--- src/rtl/mem_array_arbiter_if.sv ---
// Requester-side bus of mem_array_arbiter: two request/operand channels,
// their acknowledges, and the shared read result with its error flag.
interface mem_array_arbiter_if #(
  parameter int ADDR_W = 4
);
  logic              req0;
  logic              we0;
  logic [ADDR_W-1:0] addr0;
  logic [7:0]        wdata0;
  logic              ack0;
  logic              req1;
  logic              we1;
  logic [ADDR_W-1:0] addr1;
  logic [7:0]        wdata1;
  logic              ack1;
  logic [7:0]        rdata;
  logic              err;

  modport master (
    output req0, we0, addr0, wdata0,
    output req1, we1, addr1, wdata1,
    input  ack0, ack1, rdata, err
  );

  modport slave (
    input  req0, we0, addr0, wdata0,
    input  req1, we1, addr1, wdata1,
    output ack0, ack1, rdata, err
  );
endinterface

--- src/rtl/mem_array_arbiter.sv ---
// Round-robin two-requester controller for a byte-wide word array: latches the
// winning request, drives a one-hot word select for a fixed window, then acks.
module mem_array_arbiter #(
  parameter int WORDS      = 16,
  parameter int ADDR_W     = 4,
  parameter int ACCESS_CYC = 2
) (
  input  logic                clk,
  input  logic                rst_n,
  mem_array_arbiter_if.slave  bus,
  output logic                busy,
  output logic [WORDS-1:0]    mem_sel,
  output logic                mem_rw,
  output logic [7:0]          mem_din,
  input  logic [7:0]          mem_dout
);

  typedef enum logic [1:0] {
    IDLE   = 2'd0,
    ACCESS = 2'd1,
    DONE   = 2'd2
  } state_t;

  localparam logic [3:0] CNT_LOAD = 4'(ACCESS_CYC - 1);

  function automatic logic in_range(input logic [ADDR_W-1:0] a);
    return (32'(a) < 32'(WORDS));
  endfunction

  function automatic logic [WORDS-1:0] decode_sel(input logic [ADDR_W-1:0] a);
    logic [WORDS-1:0] s;
    for (int i = 0; i < WORDS; i++) begin
      s[i] = (32'(a) == 32'(i));
    end
    return s;
  endfunction

  state_t            state_r;
  state_t            state_nxt_s;
  logic              last_grant_r;
  logic              owner_r;
  logic              we_r;
  logic [ADDR_W-1:0] addr_r;
  logic [7:0]        wdata_r;
  logic [3:0]        cnt_r;

  logic              gnt_valid_s;
  logic              gnt_s;
  logic              op_we_s;
  logic [ADDR_W-1:0] op_addr_s;
  logic [7:0]        op_wdata_s;
  logic              op_ok_s;

  logic [WORDS-1:0]  sel_nxt_s;
  logic              rw_nxt_s;
  logic [7:0]        din_nxt_s;
  logic              ack0_nxt_s;
  logic              ack1_nxt_s;
  logic              err_nxt_s;
  logic [7:0]        rdata_nxt_s;
  logic              busy_nxt_s;

  logic [WORDS-1:0]  sel_r;
  logic              rw_r;
  logic [7:0]        din_r;
  logic              ack0_r;
  logic              ack1_r;
  logic              err_r;
  logic [7:0]        rdata_r;
  logic              busy_r;

  // State register.
  always_ff @(posedge clk or negedge rst_n) begin
    if (!rst_n) begin
      state_r <= IDLE;
    end else begin
      state_r <= state_nxt_s;
    end
  end

  // Next-state logic and round-robin grant decision.
  always_comb begin
    state_nxt_s = state_r;
    gnt_valid_s = 1'b0;
    gnt_s       = 1'b0;
    case (state_r)
      IDLE: begin
        if (bus.req0 && bus.req1) begin
          gnt_valid_s = 1'b1;
          gnt_s       = ~last_grant_r;
        end else if (bus.req0) begin
          gnt_valid_s = 1'b1;
          gnt_s       = 1'b0;
        end else if (bus.req1) begin
          gnt_valid_s = 1'b1;
          gnt_s       = 1'b1;
        end else begin
          gnt_valid_s = 1'b0;
          gnt_s       = 1'b0;
        end
        if (gnt_valid_s) begin
          state_nxt_s = ACCESS;
        end else begin
          state_nxt_s = IDLE;
        end
      end
      ACCESS: begin
        if (cnt_r == 4'd0) begin
          state_nxt_s = DONE;
        end else begin
          state_nxt_s = ACCESS;
        end
      end
      DONE:    state_nxt_s = IDLE;
      default: state_nxt_s = IDLE;
    endcase
  end

  // Operands for the coming cycle: the winner's inputs on a grant, else the latched copy.
  always_comb begin
    op_we_s    = we_r;
    op_addr_s  = addr_r;
    op_wdata_s = wdata_r;
    if (state_r == IDLE) begin
      if (gnt_s) begin
        op_we_s    = bus.we1;
        op_addr_s  = bus.addr1;
        op_wdata_s = bus.wdata1;
      end else begin
        op_we_s    = bus.we0;
        op_addr_s  = bus.addr0;
        op_wdata_s = bus.wdata0;
      end
    end else begin
      op_we_s    = we_r;
      op_addr_s  = addr_r;
      op_wdata_s = wdata_r;
    end
    op_ok_s = in_range(op_addr_s);
  end

  // Request latch, access window counter and grant history.
  always_ff @(posedge clk or negedge rst_n) begin
    if (!rst_n) begin
      last_grant_r <= 1'b1;
      owner_r      <= 1'b0;
      we_r         <= 1'b0;
      addr_r       <= '0;
      wdata_r      <= 8'h00;
      cnt_r        <= 4'd0;
    end else begin
      case (state_r)
        IDLE: begin
          if (gnt_valid_s) begin
            last_grant_r <= gnt_s;
            owner_r      <= gnt_s;
            we_r         <= op_we_s;
            addr_r       <= op_addr_s;
            wdata_r      <= op_wdata_s;
            cnt_r        <= CNT_LOAD;
          end
        end
        ACCESS: begin
          if (cnt_r != 4'd0) begin
            cnt_r <= cnt_r - 4'd1;
          end
        end
        default: ;
      endcase
    end
  end

  // Output values for the next state; decoded ahead so the array pins come straight from flops.
  always_comb begin
    sel_nxt_s   = '0;
    rw_nxt_s    = 1'b1;
    din_nxt_s   = 8'h00;
    ack0_nxt_s  = 1'b0;
    ack1_nxt_s  = 1'b0;
    err_nxt_s   = 1'b0;
    rdata_nxt_s = rdata_r;
    busy_nxt_s  = (state_nxt_s != IDLE);
    case (state_nxt_s)
      ACCESS: begin
        if (op_ok_s) begin
          sel_nxt_s = decode_sel(op_addr_s);
          rw_nxt_s  = ~op_we_s;
          din_nxt_s = op_we_s ? op_wdata_s : 8'h00;
        end else begin
          sel_nxt_s = '0;
          rw_nxt_s  = 1'b1;
          din_nxt_s = 8'h00;
        end
      end
      DONE: begin
        ack0_nxt_s = ~owner_r;
        ack1_nxt_s = owner_r;
        err_nxt_s  = ~in_range(addr_r);
        // Entering DONE is the final ACCESS edge: the selected word is still driving mem_dout.
        if (!we_r) begin
          rdata_nxt_s = in_range(addr_r) ? mem_dout : 8'h00;
        end else begin
          rdata_nxt_s = rdata_r;
        end
      end
      default: ;
    endcase
  end

  // Output registers.
  always_ff @(posedge clk or negedge rst_n) begin
    if (!rst_n) begin
      sel_r   <= '0;
      rw_r    <= 1'b1;
      din_r   <= 8'h00;
      ack0_r  <= 1'b0;
      ack1_r  <= 1'b0;
      err_r   <= 1'b0;
      rdata_r <= 8'h00;
      busy_r  <= 1'b0;
    end else begin
      sel_r   <= sel_nxt_s;
      rw_r    <= rw_nxt_s;
      din_r   <= din_nxt_s;
      ack0_r  <= ack0_nxt_s;
      ack1_r  <= ack1_nxt_s;
      err_r   <= err_nxt_s;
      rdata_r <= rdata_nxt_s;
      busy_r  <= busy_nxt_s;
    end
  end

  assign mem_sel   = sel_r;
  assign mem_rw    = rw_r;
  assign mem_din   = din_r;
  assign busy      = busy_r;
  assign bus.ack0  = ack0_r;
  assign bus.ack1  = ack1_r;
  assign bus.err   = err_r;
  assign bus.rdata = rdata_r;

endmodule

--- src/flat_wrapper.sv ---
// flat-port wrapper written by rule: the top's interface ports become plain ports
module mem_array_arbiter_flat 
#(
  parameter int WORDS      = 16,
  parameter int ADDR_W     = 4,
  parameter int ACCESS_CYC = 2
)
  (clk, rst_n, busy, mem_sel, mem_rw, mem_din, mem_dout, bus_req0, bus_we0, bus_addr0, bus_wdata0, bus_req1, bus_we1, bus_addr1, bus_wdata1, bus_ack0, bus_ack1, bus_rdata, bus_err);
  mem_array_arbiter_if #(.ADDR_W(ADDR_W)) bus_i ();
  input  logic clk;
  input  logic rst_n;
  output logic busy;
  output logic [WORDS-1:0] mem_sel;
  output logic mem_rw;
  output logic [7:0] mem_din;
  input  logic [7:0] mem_dout;
  input wire logic [$bits(bus_i.req0)-1:0] bus_req0;
  input wire logic [$bits(bus_i.we0)-1:0] bus_we0;
  input wire logic [$bits(bus_i.addr0)-1:0] bus_addr0;
  input wire logic [$bits(bus_i.wdata0)-1:0] bus_wdata0;
  input wire logic [$bits(bus_i.req1)-1:0] bus_req1;
  input wire logic [$bits(bus_i.we1)-1:0] bus_we1;
  input wire logic [$bits(bus_i.addr1)-1:0] bus_addr1;
  input wire logic [$bits(bus_i.wdata1)-1:0] bus_wdata1;
  output wire logic [$bits(bus_i.ack0)-1:0] bus_ack0;
  output wire logic [$bits(bus_i.ack1)-1:0] bus_ack1;
  output wire logic [$bits(bus_i.rdata)-1:0] bus_rdata;
  output wire logic [$bits(bus_i.err)-1:0] bus_err;
  assign bus_i.req0 = bus_req0;
  assign bus_i.we0 = bus_we0;
  assign bus_i.addr0 = bus_addr0;
  assign bus_i.wdata0 = bus_wdata0;
  assign bus_i.req1 = bus_req1;
  assign bus_i.we1 = bus_we1;
  assign bus_i.addr1 = bus_addr1;
  assign bus_i.wdata1 = bus_wdata1;
  assign bus_ack0 = bus_i.ack0;
  assign bus_ack1 = bus_i.ack1;
  assign bus_rdata = bus_i.rdata;
  assign bus_err = bus_i.err;
  mem_array_arbiter #(.WORDS(WORDS), .ADDR_W(ADDR_W), .ACCESS_CYC(ACCESS_CYC)) u_core (.clk(clk), .rst_n(rst_n), .bus(bus_i), .busy(busy), .mem_sel(mem_sel), .mem_rw(mem_rw), .mem_din(mem_din), .mem_dout(mem_dout));
endmodule
--- config.mk ---
export PLATFORM = asap7
export DESIGN_NAME = mem_array_arbiter_flat
export DESIGN_NICKNAME = d
export VERILOG_FILES = /design/src/rtl/mem_array_arbiter_if.sv /design/src/rtl/mem_array_arbiter.sv /design/src/flat_wrapper.sv
export SDC_FILE = /design/constraint.sdc
export NUM_CORES = 1
export LEC_CHECK = 0
export BUFFER_PORTS_ARGS = -buffer_cell BUFx3_ASAP7_75t_R
export CAP_MARGIN = 20
export CELL_PAD_IN_SITES_DETAIL_PLACEMENT = 1
export CELL_PAD_IN_SITES_GLOBAL_PLACEMENT = 1
export CORE_MARGIN = 1
export CORE_UTILIZATION = 35
export CORNER = TC
export DETAILED_ROUTE_END_ITERATION = 12
export PLACE_DENSITY_LB_ADDON = 0.1
export SLEW_MARGIN = 20
export SYNTH_ARGS = -nofsm -noshare
export SYNTH_HDL_FRONTEND = slang
export SYNTH_SLANG_ARGS = --single-unit
--- constraint.sdc ---
# times in ps, capacitances in fF
create_clock -name clk -period 230 [get_ports clk]
set_input_delay 23 -clock clk [delete_from_list [all_inputs] [get_ports clk]]
set_output_delay 23 -clock clk [all_outputs]
set_load 5 [all_outputs]
======== Word-level counts from Yosys, hierarchy flattened ========
Index checks and enable logic that the tools add are counted.
operators by class
  add/sub/neg operators ................... 1
  equality and inequality tests ........... 20
  mux-type cells .......................... 26
  bitwise logic cells ..................... 4
  reduce and logical (&&, ||, !) cells .... 10
operator list
  cell                                                                    count
  4-bit equality test (second input constant)                             8
  8-bit 2-to-1 mux                                                        4
  4-bit by 3-bit equality test with 1-bit output (second input constant)  4
  16-bit 2-to-1 mux                                                       1
  4-bit 2-to-1 mux                                                        4
  1-bit 2-to-1 mux                                                        14
  4-bit by 2-bit equality test with 1-bit output (second input constant)  2
  4-bit zero test                                                         2
  4-bit one-hot mux with 2 select lines                                   1
  2-bit by 1-bit equality test with 1-bit output (second input constant)  2
  4-bit by 1-bit equality test with 1-bit output (second input constant)  1
  2-bit by 1-bit != test with 1-bit output (second input constant)        2
  1-bit NOT                                                               4
  2-bit one-hot mux with 2 select lines                                   1
  2-bit AND reduction                                                     2
  2-bit nonzero test                                                      2
  4-bit nonzero test                                                      1
  4-bit by 1-bit subtractor with 4-bit output (second input constant)     1
  3-bit AND reduction                                                     1
  2-bit equality test (second input constant)                             1
  2-bit zero test                                                         1
  2-bit 2-to-1 mux                                                        1
  1-bit logical AND                                                       1
word-level totals
  bits in registers ....................... 57
  input bits .............................. 38
  word-level logic and storage cells ...... 75

======== Logic depth before layout (Yosys ltp) ========
Gate-level depths: netlist (run 1).
  depth in word-level cells ............... 8
  mapped depth ............................ 8
  mapped depth without buffers ............ 6

======== Worst setup path before layout (run 1) ========
No wires, ideal clock.
  kind .................................... reg2reg
  from .................................... reg u_core.cnt_r[0]
  to ...................................... reg u_core.sel_r[1], in the netlist u_core.mem_sel[1]
  setup time .............................. 18.8 ps
  arrival time ............................ 233.9 ps
  data required time ...................... 211.2 ps
  setup slack ............................. -22.7 ps
  stages on the path, launching flop included .. 7
  buffers on the path ..................... 0
  period minus slack after synthesis ...... 252.7 ps
  path through ............................ DFFASRHQNx1 -> AND2x4 -> AND5x2 -> OR2x6 -> INVx8 -> AND4x1 -> AND2x2
on the way
  word-level cells in the longest chain between the ends .. 5
RTL lines
  element                                         RTL line                  source
  start: declaration                              mem_array_arbiter.sv:45   logic [3:0] cnt_r;
  start signal: assignment                        mem_array_arbiter.sv:165  cnt_r <= cnt_r - 4'd1;
  4-bit zero test                                 mem_array_arbiter.sv:108  if (cnt_r == 4'd0) begin
  2-bit 2-to-1 mux                                mem_array_arbiter.sv:108
  2-bit one-hot mux with 2 select lines           mem_array_arbiter.sv:86   case (state_r)
  named net u_core.state_nxt_s[1]                 mem_array_arbiter.sv:39   state_t state_nxt_s;
  2-bit by 1-bit equality test with 1-bit output  mem_array_arbiter.sv:183  case (state_nxt_s)
  16-bit 2-to-1 mux                               mem_array_arbiter.sv:183
  named net u_core.sel_nxt_s[1]                   mem_array_arbiter.sv:54   logic [WORDS-1:0] sel_nxt_s;
  end signal: assignment                          mem_array_arbiter.sv:222  sel_r <= sel_nxt_s;
  end: declaration                                mem_array_arbiter.sv:63   logic [WORDS-1:0] sel_r;
The timed path passes the listed nets, and every way through them passes these cells.
A chain may end at the register's enable or synchronous reset.

======== Worst setup path in the final report (run 1) ========
  from .................................... reg u_core.state_r[0]
  to ...................................... reg u_core.sel_r[5], in the netlist u_core.mem_sel[5]
on the way
  word-level cells in the longest chain between the ends .. 6
  elaborated cells between the ends (all ways) .. 9
RTL lines
  element                                         RTL line                                           source
  start: declaration                              mem_array_arbiter.sv:38                            state_t state_r;
  start signal: assignment                        mem_array_arbiter.sv:77                            state_r <= state_nxt_s;
  2-bit zero test                                 mem_array_arbiter.sv:86, mem_array_arbiter.sv:124
  1-bit 2-to-1 mux                                mem_array_arbiter.sv:86
  4-bit 2-to-1 mux                                mem_array_arbiter.sv:125                           if (gnt_s) begin
  4-bit 2-to-1 mux                                mem_array_arbiter.sv:124                           if (state_r == IDLE) begin
  4-bit by 3-bit equality test with 1-bit output  mem_array_arbiter.sv:33                            s[i] = (32'(a) == 32'(i));
  16-bit 2-to-1 mux (*)                           mem_array_arbiter.sv:183
  named net u_core.sel_nxt_s[5]                   mem_array_arbiter.sv:54
The timed path passes the listed nets; every way through them passes the cells marked *.

==> run metrics, run 1 <==
reg2reg path depth 6; CP Buf/Inv Count 1; r2r startpoint u_core.state_r[0]; slew margin rel. 0.467; DRT antenna net count 0; CP endpoint kind flip-flop; Final Slew Violations 0; RSZ-0062 raised after global routing true; Mapped Area 41.5 um2; LEAKAGE 0.0464 uW; CTS Buffer Depth 2; max-cap viol count 0; Power Density 29000 nW/um2; required time of the critical path 272 ps; CP cell instances BUFx6f -> AND3x1 -> OA211x2 -> AOI221x1 -> AND4x1 -> AND2x2; setup ws final -22.6 ps; port buffer count 73; commonest non-fill, non-tap cells in the layout BUFx3, DFFASRHQNx1, TIEHIx1; setup violation total in the final timing report 42; synth unique cells 32; pin count of the biggest net entering global routing 37; synth warn 1; Tcrit/Tclk final 1.10; Worst-path clk slew 20 ps; worst hold path depth 3; min-delay worst type in -> reg; drt initial violations 51; Worst Path Arrival 295 ps; min cycle time layout 253 ps; clk_skew 3.46 ps; first-pass GRT wire length 1540 um; GRT overflow 0; Die Y 12.9 um; Core Area 117 um2; Area Overhead vs Synth 46.7%; clock sink total 57; FF+latch count, synth 57; GRT Overall Usage 0.0739; Worst Min Path Start bus_wdata0[5]; wl on M2 350 um; Cell Rows 40; # IOs 75; fmax 3.96 GHz; M3 routed WL 457 um; crit start category flip-flop; ys async rst share 1.00; TritonCTS clock tree done; commonest non-fill, non-tap cell in the layout BUFx3; die width 12.9 um; Top delay family on crit path simple AND/OR/NAND/NOR gates; Hold Vio Cnt, Final 0; Die Area 166 um2; Worst VDD drop 9.52 mV; clk root buf BUFx4; R2R Path End u_core.mem_sel[5]; placed wire-length estimate 656 um; post-synthesis cell count 274; routed wire length 935 um; worst-margin pin slew 171 ps; DR vias/cell 5.58; wire per inst 1.68 um; sequential-to-total area share from yosys stat 0.520; Starting Density 0.354; DR pass1 iterations 2; Clock Latency Late Sink 60 ps; # diodes 0; gpl congestion 0.522; Util after Layout 0.520; Num CTS Buffers 9; vias in the first global route 3155; CP max stage delay 62 ps; fin cells 558; Post-Place Cells 502; H-tree levels 3; Worst path slowest cell DFFASRHQNx1; reg2reg setup slack -23 ps; failing checks setup timing; vias 3116; DR WL M4 82 um; top routing layer used M5; WS Path Type reg -> reg; share of layout cells above drive strength 1 0.454; dpl cell area 54.6 um2; detailed-route DRC error count 0; number of nets in the layout 512; design area 60.9 um2; Primary FF master, synth DFFASRHQNx1; Mean Syn Cell Area 0.152 um2; crit path max fanout 7; Hold Path End u_core.wdata_r[5]; status finished, violations left
-- state kept, by name, indices dropped and copies added, names as in the netlist --
name / cells
u_core.bus.ack1: 1
u_core.addr_r: 4
u_core.bus.rdata: 8
u_core.last_grant_r: 1
u_core.wdata_r: 8
u_core.busy: 1
u_core.cnt_r: 4
u_core.we_r: 1
u_core.mem_sel: 16
u_core.state_r: 2
u_core.bus.ack0: 1
u_core.mem_din: 8
u_core.mem_rw: 1
u_core.owner_r: 1
-- power by group --
group | total [uW] | leakage [uW] | internal [uW] | switching, uW
combinational | 1060 | 0.0351 | 515 | 543
clock | 244 | 0.00231 | 141 | 103
sequential | 468 | 0.00898 | 401 | 66.6
-- per-stage QoR --
stage / power, uW / worst slack (ps) / hold WS [ps] / setup TNS, ps
final: 1770 / -22.6 / 2.70 / -567
after global routing: 1840 / -30.0 / 0.470 / -871
after CTS: 1740 / -21.9 / 0.189 / -514
after detailed placement: 1390 / -20.5 / 44.7 / -444
after global placement: 1370 / -16.6 / 45.5 / -298
after floorplan: 1140 / -17.8 / -3.67 / -328
-- repair_timing --
action                                 in CTS  in global routing
pin swaps                                  14                  5
resized for setup                          17                 10
endpoints found under the hold margin      44                  1
cloned                                      5                  0
setup buffers                              11                  3
hold buffers                               21                  1
setup endpoints to repair                  43                 49
-- layout make-up --
type | instances | area, um2
Tap cell | 80 | 2.33
Sequential cell | 57 | 21.6
Timing Repair Buffer | 146 | 13.5
Tie cell | 58 | 2.54
Inverter | 55 | 2.55
Clock inverter | 1 | 0.0729
Multi-Input combinational cell | 147 | 16.6
Clock buffer | 14 | 1.75
Fill cell | 817 | 56.3
-- tightest hold or removal path, delay by kind of cell --
| kind | cells | cell delay, ps |
|---|---|---|
| buffers and inverters | 1 | 13 |
| AOI/OAI and AO/OA | 2 | 42 |
-- layer usage --
metal  vias up  GRT usage
M2        1679      0.158
M5           0     0.0355
M4          45     0.0260
M1        1232          -
M6           0          0
M7           -          0
M3         160      0.145
-- synth_stat cells, types with 4 or more instances --
cell | number | area share
AND2x2 | 15 | 0.032
AND3x1 | 6 | 0.013
AND4x1 | 4 | 0.0098
AO21x1 | 33 | 0.070
AOI211x1 | 12 | 0.051
BUFx2 | 5 | 0.0088
BUFx6f | 4 | 0.014
DFFASRHQNx1 | 57 | 0.52
INVx1 | 53 | 0.056
NAND2x1 | 7 | 0.015
NOR2x1 | 28 | 0.059
OA211x2 | 15 | 0.042
OA21x2 | 4 | 0.0098
-- worst max path at each step --
stage | startpoint | endpoint | slack [ps] | cells after the start
after detailed placement | u_core.state_r[0] | u_core.mem_sel[13] | -21 | 6
after global routing | u_core.state_r[0] | u_core.mem_sel[5] | -30 | 6
final | u_core.state_r[0] | u_core.mem_sel[5] | -23 | 6
after floorplan | u_core.cnt_r[0] | u_core.mem_sel[13] | -18 | 6
after CTS | u_core.state_r[0] | u_core.mem_sel[5] | -22 | 6
after global placement | u_core.state_r[0] | u_core.mem_sel[13] | -17 | 6
-- cell families (layout without fill, tap and decap cells) --
| logic type | count (synthesis) | after routing | synth area share |
|---|---|---|---|
| flops | 57 | 57 | 0.520 |
| compound gates | 77 | 77 | 0.223 |
| buf+inv | 70 | 216 | 0.0983 |
| simple gates | 68 | 70 | 0.157 |
| other cells | 2 | 58 | 0.00211 |
(Power assumes the default switching activity.)
==> run 2: changes to the inputs <==
Settings changed: MAX_ROUTING_LAYER set to M5, PLACE_DENSITY set to 0.73, PLACE_DENSITY_LB_ADDON 0.1 to not set.
==> run 2 against run 1 <==
  * Register-to-register slack got worse by 4 ps
  * Clock power decreased by 16%
  * Highest routed layer unchanged
  * Non-clock buffer count decreased by 5
  * Sequential cell count unchanged
  * Combinational power decreased by 7%
  * Routed wire length decreased by 3.9%
  * The run still ends with setup timing unresolved
==> run metrics, run 2 (synthesized netlist as in run 1, its figures left out) <==
crit start category flip-flop (unchanged); number of nets in the layout 506 (was 512); DR pass1 iterations 3 (was 2); Die Y 12.9 um (unchanged); fill count 830 (was 817); commonest non-fill, non-tap cell in the layout BUFx3 (unchanged); vias 3104 (was 3116); detailed-route DRC error count 0 (unchanged); DR WL M4 54 um (was 82 um); CP endpoint kind flip-flop (unchanged); Cell Rows 40 (unchanged); drt initial violations 60 (was 51); crit path max fanout 5 (was 7); Die Area 166 um2 (unchanged); Final Slew Violations 0 (unchanged); Worst Path Arrival 300 ps (was 295 ps); DR vias/cell 5.61 (was 5.58); TritonCTS clock tree done (unchanged); Area Overhead vs Synth 43.2% (was 46.7%); Tcrit/Tclk final 1.12 (was 1.10); R2R Path End u_core.mem_sel[9] (was u_core.mem_sel[5]); WS Path Type reg -> reg (unchanged); Power Density 27900 nW/um2 (was 29000 nW/um2); first-pass GRT wire length 1500 um (was 1540 um); commonest non-fill, non-tap cells in the layout BUFx3, DFFASRHQNx1, TIEHIx1 (unchanged); max-cap viol count 0 (unchanged); wl on M2 319 um (was 350 um); reg2reg setup slack -27 ps (was -23 ps); Clock Latency Late Sink 61 ps (was 60 ps); GRT overflow 0 (unchanged); wire per inst 1.63 um (was 1.68 um); min-delay worst type in -> reg (unchanged); Worst-path clk slew 21 ps (was 20 ps); clk root buf BUFx4 (unchanged); Core Area 117 um2 (unchanged); # diodes 0 (unchanged); LEAKAGE 0.0440 uW (was 0.0464 uW); vias in the first global route 3232 (was 3155); top routing layer used M5 (unchanged); # IOs 75 (unchanged); Post-Place Cells 506 (was 502); min cycle time layout 257 ps (was 253 ps); DRT antenna net count 0 (unchanged); clock sink total 57 (unchanged); fin cells 553 (was 558); max reg flops 16 (unchanged); setup ws final -26.8 ps (was -22.6 ps); Worst VDD drop 10.6 mV (was 9.52 mV); M3 routed WL 475 um (was 457 um); routed wire length 899 um (was 935 um); Num CTS Buffers 9 (unchanged); CTS Buffer Depth 2 (unchanged); setup violation total in the final timing report 46 (was 42); H-tree levels 3 (unchanged); CP endpoint u_core.mem_sel[9] (was u_core.mem_sel[5]); gpl congestion 0.563 (was 0.522); Util after Layout 0.507 (was 0.520); failing checks setup timing (unchanged); share of layout cells above drive strength 1 0.444 (was 0.454); port buffer count 73 (unchanged); RSZ-0062 raised after global routing true (unchanged); placed wire-length estimate 667 um (was 656 um); die width 12.9 um (unchanged); r2r startpoint u_core.state_r[1] (was u_core.state_r[0]); reg2reg path depth 6 (unchanged); Sequential cell area 21.6 um2 (unchanged); slew margin rel. 0.582 (was 0.467); worst-margin pin slew 134 ps (was 171 ps); status finished, violations left (unchanged); Starting Density 0.354 (unchanged); GRT Overall Usage 0.0918 (was 0.0739); CP startpoint u_core.state_r[1] (was u_core.state_r[0]); clk_skew 4.14 ps (was 3.46 ps); required time of the critical path 273 ps (was 272 ps); fmax 3.89 GHz (was 3.96 GHz); Hold Vio Cnt, Final 0 (unchanged); Multi-input gate area 16.3 um2 (was 16.6 um2); pin count of the biggest net entering global routing 31 (was 37)
==> run 2: repair_timing <==
item,4_1_cts,5_1_grt
cloned,1,0
hold buffers,21,2
endpoints found under the setup margin,48,49
endpoints found under the hold margin,41,3
gates resized for setup,5,5
setup buffers,5,2
pin swaps,5,3
==> run 2: cell type report <==
cell class	count	share of cell area
repair buffers	141	0.212
multi-input cells	146	0.275
clock buffers	10	0.0167
clock inverters	6	0.00883
well taps	80	0.0392
flip-flops and latches	57	0.363
tie cells	58	0.0427
inverters	55	0.0429
==> run 2: routing by layer <==
layer / track usage / vias up
M4: 0.0209 / 48
M1: - / 1220
M6: - / 0
M2: 0.136 / 1698
M7: - / -
M5: 0.0318 / 0
M3: 0.155 / 138
==> run 2: how the worst min path moves through the flow <==
stage                             start                  end  slack, ps  depth (start not counted)
after floorplan                   rst_n  u_core.last_grant_r         -4                          0
after global placement            rst_n          u_core.busy         41                          1
after detailed placement          rst_n          u_core.busy         42                          1
after CTS                 bus_wdata0[2]    u_core.mem_din[2]          1                          4
after global routing      bus_wdata0[1]    u_core.mem_din[1]       0.02                          4
final                     bus_wdata0[4]    u_core.mem_din[4]          2                          4
==> run 2: metrics by stage <==
stage | hold WS, ps | instance area (um2) | TNS (ps) | setup slack (ps) | total power, uW
2_1_floorplan | -3.67 | 44.2 | -328 | -17.8 | 1140
3_3_place_gp | 41.5 | 55.0 | -486 | -18.5 | 1380
3_5_place_dp | 41.7 | 55.0 | -572 | -22.2 | 1390
4_1_cts | 1.01 | 58.9 | -528 | -26.4 | 1650
5_1_grt | 0.0219 | 59.5 | -952 | -35.6 | 1730
6_report | 2.10 | 59.5 | -573 | -26.8 | 1660
==> run 2: power breakdown <==
| group | leakage, uW | internal (uW) | switching [uW] | total [uW] |
|---|---|---|---|---|
| Clock | 0.00176 | 87.2 | 118 | 206 |
| Sequential | 0.00898 | 401 | 66.3 | 467 |
| Combinational | 0.0333 | 467 | 521 | 988 |
| Total | 0.0440 | 955 | 706 | 1660 |
==> run 2: worst max-delay path, stage by stage, from the launching register on <==
cell,delay [ps]
DFFASRHQNx1,67
BUFx6f,26
AND3x1,16
OA211x2,38
AOI221x1,24
AND4x1,43
AND2x2,23
==> run 3: changes to the inputs <==
Settings changed: ABC_AREA set to 1.
==> run 3 against run 2 <==
  * The flow still finishes with violations (setup timing)
  * Sequential share of layout area down 1.0 points
  * Register-to-register slack better by 8 ps
  * Cell area grew 2.8%
  * Sequential power down 4%
  * Via count decreased by 0.77%
  * Clock skew shrank 0.78 ps
  * Non-clock buffer count shrank 12
  * Critical path depth unchanged
  * Maximum frequency rose by 3.3%
  * Routed wire length up 4.7%
==> run metrics, run 3 <==
gpl congestion 0.560 (was 0.563); post-synthesis cell count 296 (was 274); wire per inst 1.66 um (was 1.63 um); Area Overhead vs Synth 41.7% (was 43.2%); setup violation total in the final timing report 52 (was 46); fmax 4.02 GHz (was 3.89 GHz); detailed-route DRC error count 0 (unchanged); WS Path Type reg -> reg (unchanged); top post-synthesis cells by area DFFASRHQNx1, INVx1, NOR2x1 (was DFFASRHQNx1, AO21x1, NOR2x1); dpl ws -29.4 ps (was -22.2 ps); top cell type by total area after synthesis DFFASRHQNx1 (unchanged); commonest non-fill, non-tap cell in the layout BUFx3 (unchanged); Comb power frac 0.621 (was 0.595); P_sw 800 uW (was 706 uW); Mean Syn Cell Area 0.146 um2 (was 0.152 um2); Synth top area share 0.501 (was 0.520); pin count of the biggest net entering global routing 24 (was 31); port buffer count 73 (unchanged); Die Area 172 um2 (was 166 um2); routed wire length 941 um (was 899 um); GRT overflow 0 (unchanged); Internal 1010 uW (was 955 uW); r2r startpoint u_core.state_r[1] (unchanged); CP endpoint kind flip-flop (unchanged); sequential-to-total area share from yosys stat 0.501 (was 0.520); Starting Density 0.361 (was 0.354); TritonCTS clock tree done (unchanged); FF+latch count, synth 57 (unchanged); Clk network pwr share 0.131 (was 0.124); Clock Latency Late Sink 60 ps (was 61 ps); crit path max fanout 5 (unchanged); min cycle time layout 249 ps (was 257 ps); slew margin rel. 0.655 (was 0.582); DR pass1 iterations 3 (unchanged); Die Y 13.1 um (was 12.9 um); vias 3080 (was 3104); CP startpoint u_core.state_r[1] (unchanged); worst-margin pin slew 110 ps (was 134 ps); H-tree levels 3 (unchanged); share of layout cells above drive strength 1 0.425 (was 0.444); status finished, violations left (unchanged); max reg flops 16 (unchanged); crit start category flip-flop (unchanged); setup ws final -18.7 ps (was -26.8 ps); synth warn 1 (unchanged); DR WL M4 63 um (was 54 um); clk root buf BUFx4 (unchanged); Worst Path Arrival 292 ps (was 300 ps); min-delay worst type in -> async (was in -> reg); Cell Rows 40 (unchanged); most frequent cells after synthesis INVx1, DFFASRHQNx1, NOR2x1, OAI21x1, AO21x1 (was DFFASRHQNx1, INVx1, AO21x1, NOR2x1); DRT antenna net count 0 (unchanged); vias in the first global route 3178 (was 3232); M3 routed WL 473 um (was 475 um); total negative slack -583 ps (was -573 ps); ys async rst share 1.00 (unchanged); # diodes 0 (unchanged); CTS Buffer Depth 2 (unchanged); number of nets in the layout 520 (was 506); Sw Ratio 0.441 (was 0.425); required time of the critical path 273 ps (about the same); drt initial violations 53 (was 60); Hold Vio Cnt, Final 0 (unchanged); sequential share of power 0.247 (was 0.281); die width 13.1 um (was 12.9 um); Worst-path clk slew 20 ps (was 21 ps); Final Slew Violations 0 (unchanged); Mapped Area 43.2 um2 (was 41.5 um2); Tcrit/Tclk final 1.08 (was 1.12); top-count cell post-synth INVx1 (was DFFASRHQNx1); failing checks setup timing (unchanged); Num CTS Buffers 9 (unchanged); first-pass GRT wire length 1520 um (was 1500 um); LEAKAGE 0.0457 uW (was 0.0440 uW); clk_skew 3.36 ps (was 4.14 ps); DR vias/cell 5.43 (was 5.61); GRT Overall Usage 0.0942 (was 0.0918); max-cap viol count 0 (unchanged); placed wire-length estimate 709 um (was 667 um); Worst VDD drop 11.2 mV (was 10.6 mV); RSZ-0062 raised after global routing true (unchanged); synth unique cells 30 (was 32); Power Density 29700 nW/um2 (was 27900 nW/um2); # IOs 75 (unchanged); commonest non-fill, non-tap cells in the layout BUFx3, INVx1, DFFASRHQNx1, TIEHIx1, NOR2x1 (was BUFx3, DFFASRHQNx1, TIEHIx1); clock sink total 57 (unchanged); Core Area 120 um2 (was 117 um2); Primary FF master, synth DFFASRHQNx1 (unchanged); wl on M2 356 um (was 319 um)
## run 3: cell count changes after synthesis, sizes merged, moves of 5 or more
cell / delta
OA21: +8
AOI21: +13
AO21: -17
OR2: +9
OA211: -14
AND4: -5
NOR3: +8
NAND2: +9
OAI21: +15
INV: +10
AOI211: -12
## run 3: cell families (layout without fill, tap and decap cells)
kind of cell / Yosys count / in the layout / synth area share
flops: 57 / 57 / 0.501
compound gates: 65 / 65 / 0.162
buf+inv: 76 / 211 / 0.0935
simple gates: 96 / 96 / 0.242
other cells: 2 / 58 / 0.00203
## run 3: final timing paths
kind	to	slack (ps)	depth (start not counted)
min in group clk	u_core.wdata_r[2]	10	4
setup / recovery	u_core.addr_r[2]	-19	6
setup reg to reg	u_core.addr_r[2]	-19	6
max in group asynchronous	u_core.last_grant_r	141	4
hold / removal	u_core.mem_sel[6]	6	4
hold reg to reg	u_core.bus.ack0	69	1
## run 3: final cells by class
| type | count | area, um2 |
|---|---|---|
| tie cells | 58 | 2.54 |
| clock inverters | 1 | 0.0729 |
| multi-input cells | 161 | 17.9 |
| well taps | 80 | 2.33 |
| clock buffers | 15 | 1.72 |
| inverters | 65 | 3.02 |
| repair inverters | 1 | 0.0729 |
| repair buffers | 129 | 11.9 |
| flip-flops and latches | 57 | 21.6 |
| fillers | 848 | 58.4 |
## run 3: worst max-delay path: stages (launching register included)
cell and delay, ps:
DFFASRHQNx1 77, NAND2x2 35, INVx5 18, BUFx4f 23, OAI22x1 30, BUFx3 28, AO21x1 17
## run 3: power by group through the flow
stage / Sequential, uW / Combinational, uW / Clock (uW)
6_report: 449 / 1130 / 238
5_1_grt: 454 / 1180 / 252
4_1_cts: 450 / 1110 / 242
3_5_place_dp: 457 / 1020 / 0
3_3_place_gp: 455 / 1010 / 0
2_1_floorplan: 456 / 773 / 0
## run 3: what timing repair did
item / 4_1_cts / 5_1_grt
endpoints found under the hold margin: 31 / 0
hold buffers: 11 / 0
gates cloned: 2 / 1
endpoints found under the setup margin: 51 / 52
gates resized for setup: 20 / 6
setup buffers: 9 / 2
pin swaps: 15 / 10
## run 3: routing by layer
metal  share of wire  GRT usage  vias to the layer above
M1                 -          -                     1219
M2              0.38      0.154                     1678
M3              0.50      0.146                      134
M4             0.067     0.0232                       49
M5             0.051     0.0316                        0
M6                 0          -                        0
M7                 0          -                        -
## run 3: through the flow
step / std cells / hold slack (ps) / utilization / total power [uW] / cell area, um2
2_1_floorplan: 352 / -3.67 / - / 1230 / 45.9
6_report: 567 / 5.70 / 0.512 / 1810 / 61.2
3_3_place_gp: 526 / 35.6 / 0.471 / 1460 / 56.3
4_1_cts: 564 / 7.16 / 0.507 / 1800 / 60.6
3_5_place_dp: 526 / 36.0 / 0.471 / 1480 / 56.3
5_1_grt: 567 / 6.02 / 0.512 / 1890 / 61.2
